==> src/rtl/if_fetch_unit.sv <==
// Instruction fetch stage: owns the PC, issues one outstanding imem fetch at a
// time, and buffers returned words in a 2-entry FIFO whose head feeds IF/ID.
module if_fetch_unit #(
    parameter logic [31:0] RESET_PC = 32'h0000_0000
) (
    input  logic        clk,
    input  logic        rst,
    input  logic        hazard_in,
    input  logic        redirect_in,
    input  logic [31:0] redirect_pc_in,
    output logic        imem_req_out,
    output logic [31:0] imem_addr_out,
    input  logic        imem_ack_in,
    input  logic [31:0] imem_data_in,
    output logic [31:0] PC_4_out,
    output logic [31:0] instr_out,
    output logic [1:0]  fsm_state_o
);

    typedef enum logic [1:0] {
        ST_IDLE = 2'd0,
        ST_REQ  = 2'd1,
        ST_DROP = 2'd2
    } state_e;

    state_e      state_q, state_d;
    logic [31:0] fetch_pc_q, fetch_pc_d;
    logic [31:0] req_addr_q, req_addr_d;
    logic [1:0]  count_q, count_d;
    logic [31:0] buf_pc_q    [2];
    logic [31:0] buf_instr_q [2];

    logic        push;
    logic        pop;
    logic [1:0]  next_cnt;
    logic [31:0] redirect_tgt;

    // Handshake: a fetch is offered while imem_req_out=1 with imem_addr_out held
    // stable; it completes on the first edge where imem_ack_in=1 is sampled.
    assign imem_req_out  = (state_q == ST_REQ) || (state_q == ST_DROP);
    assign imem_addr_out = req_addr_q;
    assign fsm_state_o   = state_q;

    assign PC_4_out  = (count_q != 2'd0) ? buf_pc_q[0] + 32'd4 : 32'd0;
    assign instr_out = (count_q != 2'd0) ? buf_instr_q[0] : 32'd0;

    assign redirect_tgt = {redirect_pc_in[31:2], 2'b00};
    assign pop      = hazard_in && (count_q != 2'd0) && !redirect_in;
    assign push     = imem_ack_in && (state_q == ST_REQ) && !redirect_in;
    assign next_cnt = count_q + {1'b0, push} - {1'b0, pop};

    always_comb begin
        state_d    = state_q;
        fetch_pc_d = fetch_pc_q;
        req_addr_d = req_addr_q;
        count_d    = next_cnt;
        if (redirect_in) begin
            count_d    = 2'd0;
            fetch_pc_d = redirect_tgt;
            // A request already on the bus cannot be withdrawn; wait out its ack.
            if ((state_q != ST_IDLE) && !imem_ack_in) begin
                state_d = ST_DROP;
            end else begin
                state_d    = ST_REQ;
                req_addr_d = redirect_tgt;
            end
        end else begin
            case (state_q)
                ST_IDLE: begin
                    if (count_q < 2'd2) begin
                        state_d    = ST_REQ;
                        req_addr_d = fetch_pc_q;
                    end
                end
                ST_REQ: begin
                    if (imem_ack_in) begin
                        fetch_pc_d = req_addr_q + 32'd4;
                        if (next_cnt < 2'd2) begin
                            req_addr_d = req_addr_q + 32'd4;
                        end else begin
                            state_d = ST_IDLE;
                        end
                    end
                end
                ST_DROP: begin
                    if (imem_ack_in) begin
                        state_d    = ST_REQ;
                        req_addr_d = fetch_pc_q;
                    end
                end
                default: state_d = ST_IDLE;
            endcase
        end
    end

    always_ff @(posedge clk) begin
        if (rst) begin
            state_q    <= ST_IDLE;
            count_q    <= 2'd0;
            fetch_pc_q <= RESET_PC;
            req_addr_q <= RESET_PC;
        end else begin
            state_q    <= state_d;
            count_q    <= count_d;
            fetch_pc_q <= fetch_pc_d;
            req_addr_q <= req_addr_d;
        end
    end

    // Entry 0 is always the head; a pop shifts entry 1 down.
    always_ff @(posedge clk) begin
        if (!rst) begin
            if (pop) begin
                if (push && (count_q == 2'd1)) begin
                    buf_pc_q[0]    <= req_addr_q;
                    buf_instr_q[0] <= imem_data_in;
                end else begin
                    buf_pc_q[0]    <= buf_pc_q[1];
                    buf_instr_q[0] <= buf_instr_q[1];
                end
                if (push && (count_q == 2'd2)) begin
                    buf_pc_q[1]    <= req_addr_q;
                    buf_instr_q[1] <= imem_data_in;
                end
            end else if (push) begin
                if (count_q == 2'd0) begin
                    buf_pc_q[0]    <= req_addr_q;
                    buf_instr_q[0] <= imem_data_in;
                end else begin
                    buf_pc_q[1]    <= req_addr_q;
                    buf_instr_q[1] <= imem_data_in;
                end
            end
        end
    end

endmodule
==> config.mk <==
export PLATFORM = ihp-sg13g2
export DESIGN_NAME = if_fetch_unit
export DESIGN_NICKNAME = d
export VERILOG_FILES = /design/src/rtl/if_fetch_unit.sv
export SDC_FILE = /design/constraint.sdc
export NUM_CORES = 1
export LEC_CHECK = 0
export ABC_AREA = 0
export BUFFER_PORTS_ARGS = -buffer_cell sg13g2_buf_1
export CELL_PAD_IN_SITES_DETAIL_PLACEMENT = 1
export CELL_PAD_IN_SITES_GLOBAL_PLACEMENT = 1
export CORE_UTILIZATION = 48
export CTS_CLUSTER_SIZE = 5
export DETAILED_ROUTE_END_ITERATION = 8
export MAX_ROUTING_LAYER = Metal4
export PLACE_DENSITY = 0.95
export SLEW_MARGIN = 20
export SYNTH_ARGS = -nofsm -noshare
export SYNTH_HDL_FRONTEND = slang
export SYNTH_SLANG_ARGS = --single-unit
==> constraint.sdc <==
create_clock -name clk -period 2.17 [get_ports clk]
set_input_delay 0 -clock clk [delete_from_list [all_inputs] [get_ports clk]]
set_output_delay 0 -clock clk [all_outputs]
set_load 0.05 [all_outputs]
==> Word level (Yosys, flattened, before mapping) <==
Memory sizes are Yosys's and may differ from the RTL's.
Index checks and enable logic that the tools add are counted.
{ "op_classes": {"mux": 47, "addsub": 4, "bitwise_logic": 6, "reduce_logical": 22, "order_cmp": 2, "n_eq_ne": 10} }
{ "op_table": {"columns": ["operator", "n"], "rows": [
  ["two-way mux 32 bit", 17],
  ["case mux 32 bit (3 select lines)", 1],
  ["adder 32 x 3 -> 32 bit, second input constant", 2],
  ["two-way mux 1 bit", 22],
  ["two-way mux 2 bit", 6],
  ["inequality test 3 bit, second input constant", 4],
  ["nonzero test 2 bit", 4],
  ["logical AND 1 bit", 7],
  ["OR 1 bit", 6],
  ["case mux 2 bit (3 select lines)", 1],
  ["AND reduction 6 bit", 1],
  ["== test 2 x 1 -> 1 bit, second input constant", 2],
  ["== test 2 bit, second input constant", 2],
  ["zero test 2 bit", 2],
  ["less-than comparator 2 bit, second input constant", 2],
  ["AND reduction 2 bit", 2],
  ["AND reduction 4 bit", 1],
  ["nonzero test 4 bit", 1],
  ["inequality test 3 x 2 -> 1 bit, second input constant", 1],
  ["adder 2 x 1 -> 2 bit", 1],
  ["zero test 1 bit", 2],
  ["inequality test 2 bit, second input constant", 1],
  ["OR reduction 2 bit", 1],
  ["subtractor 2 x 1 -> 2 bit", 1],
  ["logical OR 1 bit", 1]
]} }
{ "word_totals": {"output_inout_bits": 99, "ramBits": 128, "reg_bits": 68, "word_cells": 98, "memories": 2, "input_bits": 69} }
{ "memory_table": {"columns": ["name", "depth", "width", "read_ports", "rd_clocked_by_memory_dff", "wr", "line_no", "rtl"], "rows": [
  ["buf_instr_q", 2, 32, 2, 0, 2, "31", "logic [31:0] buf_instr_q [2];"],
  ["buf_pc_q", 2, 32, 2, 0, 2, "30", "logic [31:0] buf_pc_q [2];"]
]} }

==> Longest topological paths before layout <==
Gate-level depths: netlist of the first run.
{ "logic_depth": {"ltp_word": 10, "depth_mapped": 11, "ltp_nobuf": 6} }

==> Least setup slack after synthesis of the first run <==
No wires, ideal clock.
{ "synth_timing": {"path_kind": "reg-to-reg", "start": "reg state_q[0] (netlist: fsm_state_o[0])", "end": "reg req_addr_q[30] (netlist: imem_addr_out[30])", "setup_time_ns": 0.123, "arrival_ns": 1.478, "slack_ns": 0.569, "path_stages_with_launch": 12, "required_ns": 2.047, "n_path_buf": 5, "synth_period_minus_slack_ns": 1.601, "path_cell_list": "dfrbpq_1 > buf_2 > nand3b_1 > buf_2 > or4_1 > and4_1 > buf_2 > a21o_1 > buf_2 > buf_4 > nor4_1 > nor2_1"} }
{ "synth_via": {"elab_chain_len": 8, "word_cells_on_any_way": 19, "classes_between": "add/sub: 2; order compare: 1; eq/ne: 7; mux: 2; reduce/logical: 7"} }
{ "synth_rtl": {"columns": ["element", "line_no", "rtl"], "rows": [
  ["from (decl)", "26", "state_e state_q, state_d;"],
  ["from (signal assigned)", "103", "state_q <= state_d;"],
  ["== test 2 x 1 -> 1 bit", "49, 68", null],
  ["logical AND 1 bit (2 in series)", "49", "assign push = imem_ack_in && (state_q == ST_REQ) && !redirect_in;"],
  ["adder 2 x 1 -> 2 bit", "50", "assign next_cnt = count_q + {1'b0, push} - {1'b0, pop};"],
  ["subtractor 2 x 1 -> 2 bit", "50", null],
  ["less-than comparator 2 bit", "78", "if (next_cnt < 2'd2) begin"],
  ["inequality test 3 x 2 -> 1 bit (no source line)", null, null],
  ["AND reduction 6 bit (no source line)", null, null],
  ["to (signal assigned)", "106", "req_addr_q <= req_addr_d;"],
  ["to (decl)", "28", "logic [31:0] req_addr_q, req_addr_d;"]
]} }
Several ways; a longest one is shown, not always the timed one.
A chain may end at the register's enable or synchronous reset.

==> Final worst setup path of the first run <==
{ "layout_timing": {"start": "reg req_addr_q[7] (netlist: imem_addr_out[7])", "end": "reg fetch_pc_q[27]"} }
{ "layout_via": {"elab_chain_len": 4} }
{ "layout_rtl": {"columns": ["element", "line_no", "rtl"], "rows": [
  ["adder 32 x 3 -> 32 bit", "77", "fetch_pc_d = req_addr_q + 32'd4;"],
  ["two-way mux 32 bit", "76", "if (imem_ack_in) begin"],
  ["two-way mux 32 bit", "68", "case (state_q)"],
  ["two-way mux 32 bit", "57", "if (redirect_in) begin"],
  ["to (signal assigned)", "105", "fetch_pc_q <= fetch_pc_d;"],
  ["to (decl)", "27", "logic [31:0] fetch_pc_q, fetch_pc_d;"]
]} }
Every way passes these cells. The select of a mux whose other input is x is not followed.

==> out/qor.yml, run 1 <==
global_route:
  grt.total_usage_pct: 19.8
  grt_pass1_vias: 11500
  grt-ovfl-total: 0
  grt_pass1_wl_mm: 90.9
  antenna_found_initial: 1
  grt_max_degree: 17
clocking:
  root_buffer: "buf_8"
  cts_tree: "done"
  cts_sinks: 196
  cts_made_buffers: 49
  cts.clk_slew.worst_paths_ns: 0.03
  clock_latency_ns: 0.38
  cts_buffer_depth: 3
  htreeDepth: 5
yosys:
  synth_comb_area_leader: "simple AND/OR/NAND/NOR gates"
  yosys.area.top_type_share_pct: 49.4
  yosys.area_share.xor_xnor_pct: 4.18
  synth_compound_area_share_pct: 13.6
  ys.flop_type: "dfrbpq_1"
  synth_area_mm2: 0.0195
  syn_avg_cell_area_um2: 16.4
  ys_seq_area_share_pct: 49.4
  synthSimpleGateAreaFrac_pct: 20.0
  synthMostInstantiatedCell: "dfrbpq_1"
  synthTopCellsByArea: "dfrbpq_1 (49%), nand2_1 (7.2%), mux2_1 (6.1%), a22oi_1 (5.0%), a21oi_1 (3.5%)"
  syn-instance-count: 1188
  synthTopCellsByCount: "dfrbpq_1 (196), nand2_1 (192), a22oi_1 (90)"
  yosys_register_bits: 196
  muxShareOfSynthArea_pct: 6.06
  ys_warn_count: 1
  yosysTopAreaCell: "dfrbpq_1"
  synth_cell_types: 35
die:
  die_w_um: 236
  coreArea_mm2: 0.0394
  rows: 52
  ios: 168
  tap_cells: 0
  die_h_um: 236
  initial_core_util_pct: 49.3
  die-area_mm2: 0.0558
final_layout:
  fin_nets: 1763
  instances_no_fill: 1696
  multiInputGateArea_mm2: 0.00855
  syn2layout_area_growth_pct: 26.7
  finalInstanceArea_mm2: 0.0246
  final_util_pct: 62.5
  antenna_cells: 0
  regArea_mm2: 0.00960
  fill_cells: 2592
  drive_gt1_share_pct: 4.19
sta:
  whs_ns: 0.0409
  drv_fanout: 1
  finalSetupViolations: 0
  final-hold-violation-count: 0
  skew_ns: 0.0101
  maxSlewHeadroom_pct: 78.8
  fin_crit_ns: 2.16
  postLayoutSetupSlackWorst_ns: 0.00864
  rsz0062_at_grt: "yes"
  worst_pin_slew_ns: 0.531
  fmax_ghz: 0.463
  tns_ns: 0
  slew_viol_final: 0
  period_share_pct: 99.6
worst_setup_path:
  cp.arrival_ns: 2.34
  crit_path_cell_trace: "nand4_1 -> nor4_1 -> nand2_2 -> xnor2_1 -> nand2_1 -> a221oi_1"
  path_class: "flop to flop"
  critPathBufInv: 0
  cp-end-kind: "flop"
  required_ns: 2.35
  critPathMaxStageDelay_ns: 0.42
  crit_path_max_fanout: 7
  cp_top_family: "simple AND/OR/NAND/NOR gates"
  cp-start-kind: "flop"
  cp_slowest_cell: "nor4_1"
routing:
  wl_mm: 65.7
  drt_drc_violations_left: 0
  ant_nets: 0
  wl_per_cell_um: 38.7
  drt_iter0_drc: 1216
  num_vias: 11700
  dr.pass1.iters: 5
  vias_per_cell: 6.93
hold_path:
  min_path_type: "input port to flop"
pwr:
  vdd_ir_drop_max_mv: 9.25
  p_leak_nw: 882
  power_density_mw_per_mm2: 415
  total_power_mw: 10.2
place:
  portBuffers: 165
  gp_congestion: 0.621
  place_hpwl_mm: 37.7
  dp_slack_ns: 0.271
  placed_area_mm2: 0.0220
  dp_cells: 1569
status:
  status: "finished, violations left"
  violations: "fanout limit"
run:
  cap_violations: 0
cell type report:
cell class	instances	area share [%]
multi-input cells	846	34.7
repair buffers	380	13.8
tie cells	196	5.77
clock buffers	49	6.10
flip-flops and latches	196	39.0
inverters	25	0.559
clock inverters	4	0.0883
cells by family after synthesis:
group | count (synthesis)
and+or+nand+nor | 464
AOI/OAI and AO/OA | 261
DFF | 196
buffers and inverters | 145
muxes | 65
xor gates and xnor gates | 56
other | 1
cell usage in the layout, fill, tap and decap left out, types with 3 or more instances in the layout:
cell type      count
buf_1            302
dfrbpq_1         196
tiehi            196
nand2_1          192
a22oi_1           90
nor2_1            78
a21oi_1           76
o21ai_1           70
mux2_1            65
dlygate4sd3_1     65
nor2b_1           44
nand3_1           42
xnor2_1           37
buf_8             35
inv_1             28
nor3_1            22
xor2_1            19
and2_1            19
nand4_1           17
buf_16            16
a21o_1            13
nand2b_1          12
a221oi_1          11
buf_2              9
nor4_1             6
or2_1              5
and4_1             5
and3_1             5
nand3b_1           5
nor4_2             4
or3_1              3
path summary, 6_finish.rpt:
check,slack [ns],startpoint,depth (start not counted),endpoint
hold / removal,0.04,hazard_in,5,count_q[0]
setup reg to reg,0.009,imem_addr_out[7],6,fetch_pc_q[27]
hold reg to reg,0.30,fetch_pc_q[0],2,fetch_pc_q[0]
setup / recovery,0.009,imem_addr_out[7],6,fetch_pc_q[27]
report_power, final:
part	total, mW	internal (mW)	switching, mW
Combinational	1.08	0.405	0.673
Clock	3.51	2.20	1.31
Sequential	5.63	5.39	0.241
Total	10.2	8.00	2.22
tightest hold or removal path: cells and delay by family:
family                    cells  cell delay [ns]
buffers and inverters         2             0.20
AOI/OAI and AO/OA             1             0.09
xor gates and xnor gates      1             0.07
and+or+nand+nor               1             0.03
metal layers:
layer | share of wire [%] | global-route usage, % | routed length, um
Metal2 | 50 | 37.9 | 33100
Metal3 | 38 | 18.9 | 24700
Metal4 | 12 | 2.80 | 7910
Metal5 | 0 | - | 0
registers in the layout, indices dropped and copies added, names as in the netlist:
| name | flops |
|---|---|
| fsm_state_o | 2 |
| count_q | 2 |
| imem_addr_out | 32 |
| buf_instr_q | 64 |
| buf_pc_q | 64 |
| fetch_pc_q | 32 |
timing repair:
item                                    in CTS  in global routing
endpoints found under the setup margin       6                  9
resized for setup                            0                  4
setup buffers                                1                  8
pin swaps                                    1                  4
hold buffers                                65                  0
endpoints found under the hold margin      119                  0
Power figures use the tool's default switching activity.
==> run 2: changes to the inputs <==
--- a/config.mk
+++ b/config.mk
@@ -10,10 +10,10 @@
 export CELL_PAD_IN_SITES_DETAIL_PLACEMENT = 1
 export CELL_PAD_IN_SITES_GLOBAL_PLACEMENT = 1
 export CORE_UTILIZATION = 48
-export CTS_CLUSTER_SIZE = 5
 export DETAILED_ROUTE_END_ITERATION = 8
 export MAX_ROUTING_LAYER = Metal4
 export PLACE_DENSITY = 0.95
+export RECOVER_POWER = 50
 export SLEW_MARGIN = 20
 export SYNTH_ARGS = -nofsm -noshare
 export SYNTH_HDL_FRONTEND = slang
==> out/qor.yml, run 2 (synthesized netlist as in run 1, its figures left out) <==
status:
  status: "finished, violations left"
  violations: "fanout limit, setup timing"
clocking:
  cts_sinks: 196
  cts_made_buffers: 49
  cts.clk_slew.worst_paths_ns: 0.04
  root_buffer: "buf_8"
  clock_latency_ns: 0.38
  htreeDepth: 5
  cts_tree: "done"
  cts_buffer_depth: 3
pwr:
  power_density_mw_per_mm2: 415
  vdd_ir_drop_max_mv: 9.11
  seqPwrFrac_pct: 55.1
  p_switching_mw: 2.22
  swShare_pct: 21.8
  p_comb_share_pct: 10.6
  clockPowerShare_pct: 34.3
  p_leak_nw: 883
  cellInternalPower_mw: 8.00
global_route:
  grt_max_degree: 17
  grt.total_usage_pct: 19.8
  grt-ovfl-total: 0
  antenna_found_initial: 1
  grt_pass1_vias: 11500
  grt_pass1_wl_mm: 90.9
sta:
  finalSetupViolations: 1
  final-hold-violation-count: 0
  postLayoutSetupSlackWorst_ns: -0.0123
  maxSlewHeadroom_pct: 77.6
  worst_pin_slew_ns: 0.561
  skew_ns: 0.0101
  fin_crit_ns: 2.18
  rsz0062_at_grt: "yes"
  drv_fanout: 1
  fmax_ghz: 0.458
  period_share_pct: 101
  slew_viol_final: 0
routing:
  vias_per_cell: 6.92
  drt_iter0_drc: 1282
  ant_nets: 0
  wl_per_cell_um: 38.7
  wl_mm: 65.7
  dr.pass1.iters: 5
  num_vias: 11700
  drt_drc_violations_left: 0
worst_setup_path:
  cp-start-kind: "flop"
  required_ns: 2.35
  cp-end-kind: "flop"
  path_class: "flop to flop"
  rr_worst_depth: 6
  cp.arrival_ns: 2.36
  crit_path_max_fanout: 8
place:
  place_hpwl_mm: 37.7
  dp_slack_ns: 0.271
  gp_congestion: 0.621
  portBuffers: 165
die:
  die_w_um: 236
  coreArea_mm2: 0.0394
  die_h_um: 236
  tap_cells: 0
  rows: 52
  initial_core_util_pct: 49.3
  die-area_mm2: 0.0558
  ios: 168
hold_path:
  min_path_type: "input port to flop"
  whs_path_depth: 5
final_layout:
  antenna_cells: 0
  top_regs: "buf_instr_q: 64 flops, buf_pc_q: 64 flops"
  final_common_cell: "buf_1"
  final_util_pct: 62.4
  syn2layout_area_growth_pct: 26.5
  fin_nets: 1763
  final_cell_mix: "buf_1 (306), dfrbpq_1 (196), tiehi (196)"
  drive_gt1_share_pct: 3.95
run:
  cap_violations: 0
## run 2: final timing paths
path	start	to	slack, ns
hold reg to reg	fetch_pc_q[0]	fetch_pc_q[0]	0.30
hold / removal	hazard_in	count_q[0]	0.04
setup reg to reg	imem_addr_out[14]	fetch_pc_q[27]	-0.01
setup / recovery	imem_addr_out[14]	fetch_pc_q[27]	-0.01
## run 2: power by group through the flow
stage | logic, mW | registers, mW | clock network [mW]
6_report | 1.08 | 5.63 | 3.51
5_1_grt | 1.16 | 5.66 | 3.63
4_1_cts | 0.981 | 5.61 | 3.36
3_5_place_dp | 0.882 | 5.64 | 0
3_3_place_gp | 0.837 | 5.62 | 0
2_1_floorplan | 0.635 | 5.61 | 0
## run 2: through the flow
| step | area (um^2) | hold slack, ns | setup TNS, ns | std cells | power, mW |
|---|---|---|---|---|---|
| floorplan | 20900 | 0.0989 | 0 | 1383 | 6.25 |
| detailed placement | 22000 | 0.181 | 0 | 1569 | 6.53 |
| global placement | 22000 | 0.171 | 0 | 1569 | 6.46 |
| finish | 24600 | 0.0437 | -0.0123 | 1696 | 10.2 |
| global route | 24600 | 0.0543 | -0.0631 | 1696 | 10.5 |
| CTS | 24600 | 0.0154 | 0 | 1688 | 9.95 |
## run 2: per-layer routing
metal | wire length [um] | track usage [%]
Metal5 | 0 | -
Metal4 | 7600 | 2.80
Metal3 | 24700 | 18.9
Metal2 | 33400 | 37.9
## run 2: worst max-delay path, stage by stage, from the launching register on
cell,delay (ns)
dfrbpq_1,0.32
nand4_1,0.32
nor4_1,0.41
nand2_2,0.28
xnor2_1,0.23
nand2_1,0.12
a221oi_1,0.29
## run 2: layout make-up
cell class | count | area [um^2]
tie cells | 196 | 1420
multi-input cells | 846 | 8550
clock buffers | 49 | 1500
flip-flops and latches | 196 | 9600
fillers | 2596 | 14800
inverters | 25 | 138
repair buffers | 380 | 3370
clock inverters | 4 | 21.8
## run 2: timing repair
item / in CTS / in global routing
pin swaps: 1 / 4
setup buffers: 1 / 8
endpoints found under the hold margin: 119 / 0
resized for setup: 0 / 4
hold buffers: 65 / 0
endpoints found under the setup margin: 6 / 9
==> run 3: changes to the inputs <==
--- a/config.mk
+++ b/config.mk
@@ -10,6 +10,7 @@
 export CELL_PAD_IN_SITES_DETAIL_PLACEMENT = 1
 export CELL_PAD_IN_SITES_GLOBAL_PLACEMENT = 1
 export CORE_UTILIZATION = 48
+export CTS_BUF_LIST = sg13g2_buf_8
 export DETAILED_ROUTE_END_ITERATION = 8
 export MAX_ROUTING_LAYER = Metal4
 export PLACE_DENSITY = 0.95
==> out/qor.yml, run 3 (synthesized netlist as in run 1, its figures left out) <==
clocking:
  clock_latency_ns: 0.32
  cts_made_buffers: 49
  htreeDepth: 5
  cts_tree: "done"
  root_buffer: "buf_8"
  cts.clk_slew.worst_paths_ns: 0.04
  cts_sinks: 196
  cts_buffer_depth: 3
sta:
  final-hold-violation-count: 0
  fmax_ghz: 0.496
  skew_ns: 0.0228
  rsz0062_at_grt: "no"
  tns_ns: 0
  finalSetupViolations: 0
  fin_crit_ns: 2.02
  maxSlewHeadroom_pct: 79.1
  drv_fanout: 1
  worst_pin_slew_ns: 0.525
  slew_viol_final: 0
  period_share_pct: 92.9
final_layout:
  final_cell_mix: "buf_1 (304), dfrbpq_1 (196), tiehi (196)"
  multiInputGateArea_mm2: 0.00855
  fin_nets: 1754
  syn2layout_area_growth_pct: 24.2
  fill_cells: 2680
  instances_no_fill: 1687
  final_common_cell: "buf_1"
  antenna_cells: 0
  top_regs: "buf_instr_q: 64 flops, buf_pc_q: 64 flops"
  regArea_mm2: 0.00960
  drive_gt1_share_pct: 3.62
die:
  die-area_mm2: 0.0558
  die_w_um: 236
  initial_core_util_pct: 49.3
  coreArea_mm2: 0.0394
  die_h_um: 236
  tap_cells: 0
  rows: 52
  ios: 168
routing:
  wl_mm: 58.4
  metal3_length_mm: 22.3
  vias_per_cell: 6.55
  drt_drc_violations_left: 0
  wl_metal2_mm: 31.1
  dr.pass1.iters: 5
  dr_wl_metal4_mm: 5.01
  num_vias: 11100
  ant_nets: 0
  wl_per_cell_um: 34.6
  drt_iter0_drc: 1174
pwr:
  vdd_ir_drop_max_mv: 9.25
  power_density_mw_per_mm2: 390
  p_leak_nw: 889
place:
  place_hpwl_mm: 37.7
  portBuffers: 165
  gp_congestion: 0.621
  dp_cells: 1569
status:
  status: "finished, violations left"
  violations: "fanout limit"
global_route:
  grt_max_degree: 17
  grt_pass1_wl_mm: 88.0
  grt.total_usage_pct: 19.0
  grt-ovfl-total: 0
  grt_pass1_vias: 11200
  antenna_found_initial: 0
worst_setup_path:
  crit_path_max_fanout: 8
  rr_endpoint: "imem_addr_out[27]"
  path_class: "flop to flop"
  cp-start-kind: "flop"
  rr_worst_depth: 6
  cp-end-kind: "flop"
  r2r_start: "imem_addr_out[16]"
  rrSetupSlack_ns: 0.15
  required_ns: 2.36
  cp.arrival_ns: 2.20
run:
  cap_violations: 0
hold_path:
  min_from: "redirect_pc_in[30]"
  hold_path_end: "fetch_pc_q[30]"
  whs_path_depth: 4
  min_path_type: "input port to flop"
==> run 3: critical path, stage by stage, from the launching register on <==
cell and delay [ns]:
dfrbpq_1 0.34, nand3_1 0.26, nor4_2 0.49, nand2_2 0.27, xnor2_1 0.20, a221oi_1 0.22
a21oi_1 0.10
==> run 3: where the power goes <==
| group | internal [mW] | switching [mW] |
|---|---|---|
| logic | 0.404 | 0.627 |
| clock network | 1.66 | 1.12 |
| registers | 5.39 | 0.227 |
| total | 7.46 | 1.98 |
==> run 3: layer usage <==
| layer | GRT usage (%) | vias to the layer above | share of wire (%) |
|---|---|---|---|
| Metal5 | - | - | 0 |
| Metal4 | 1.56 | 0 | 8.6 |
| Metal3 | 18.5 | 650 | 38 |
| Metal2 | 37.2 | 5341 | 53 |
| Metal1 | - | 5059 | - |
==> run 3: per-stage QoR <==
| stage | hold WS, ns | area, um^2 | setup WS [ns] | util, % | power (mW) |
|---|---|---|---|---|---|
| 2_1_floorplan | 0.0989 | 20900 | 0.569 | - | 6.25 |
| 3_3_place_gp | 0.171 | 22000 | 0.362 | 55.7 | 6.46 |
| 3_5_place_dp | 0.181 | 22000 | 0.271 | 55.7 | 6.53 |
| 4_1_cts | 0.0113 | 24200 | 0.0958 | 61.3 | 9.31 |
| 5_1_grt | 0.0187 | 24200 | 0.0174 | 61.3 | 9.69 |
| 6_report | 0.0537 | 24200 | 0.154 | 61.3 | 9.44 |
==> run 3: repair_timing <==
action	in CTS	in global routing
setup endpoints to repair	5	8
setup buffers	1	0
hold endpoints to repair	104	0
hold buffers	64	0
pin swaps	1	0
gates resized for setup	0	2
==> run 3: worst max-delay path by stage <==
stage                       from                 to  slack, ns  depth (start not counted)
6_report       imem_addr_out[16]  imem_addr_out[27]       0.15                          6
5_1_grt           buf_pc_q[0][2]       PC_4_out[29]       0.02                          9
4_1_cts          buf_pc_q[0][13]       PC_4_out[29]        0.1                          9
3_5_place_dp     buf_pc_q[0][13]       PC_4_out[29]       0.27                          8
3_3_place_gp    imem_addr_out[5]  imem_addr_out[16]       0.36                          8
2_1_floorplan     fsm_state_o[0]  imem_addr_out[30]       0.57                         11
==> run 3: area by class of cell <==
class / instances / area share [%]
Multi-Input combinational cell: 846 / 35.4
Inverter: 25 / 0.570
Clock inverter: 4 / 0.0901
Timing Repair Buffer: 371 / 13.6
Tie cell: 196 / 5.88
Clock buffer: 49 / 4.78
Sequential cell: 196 / 39.7
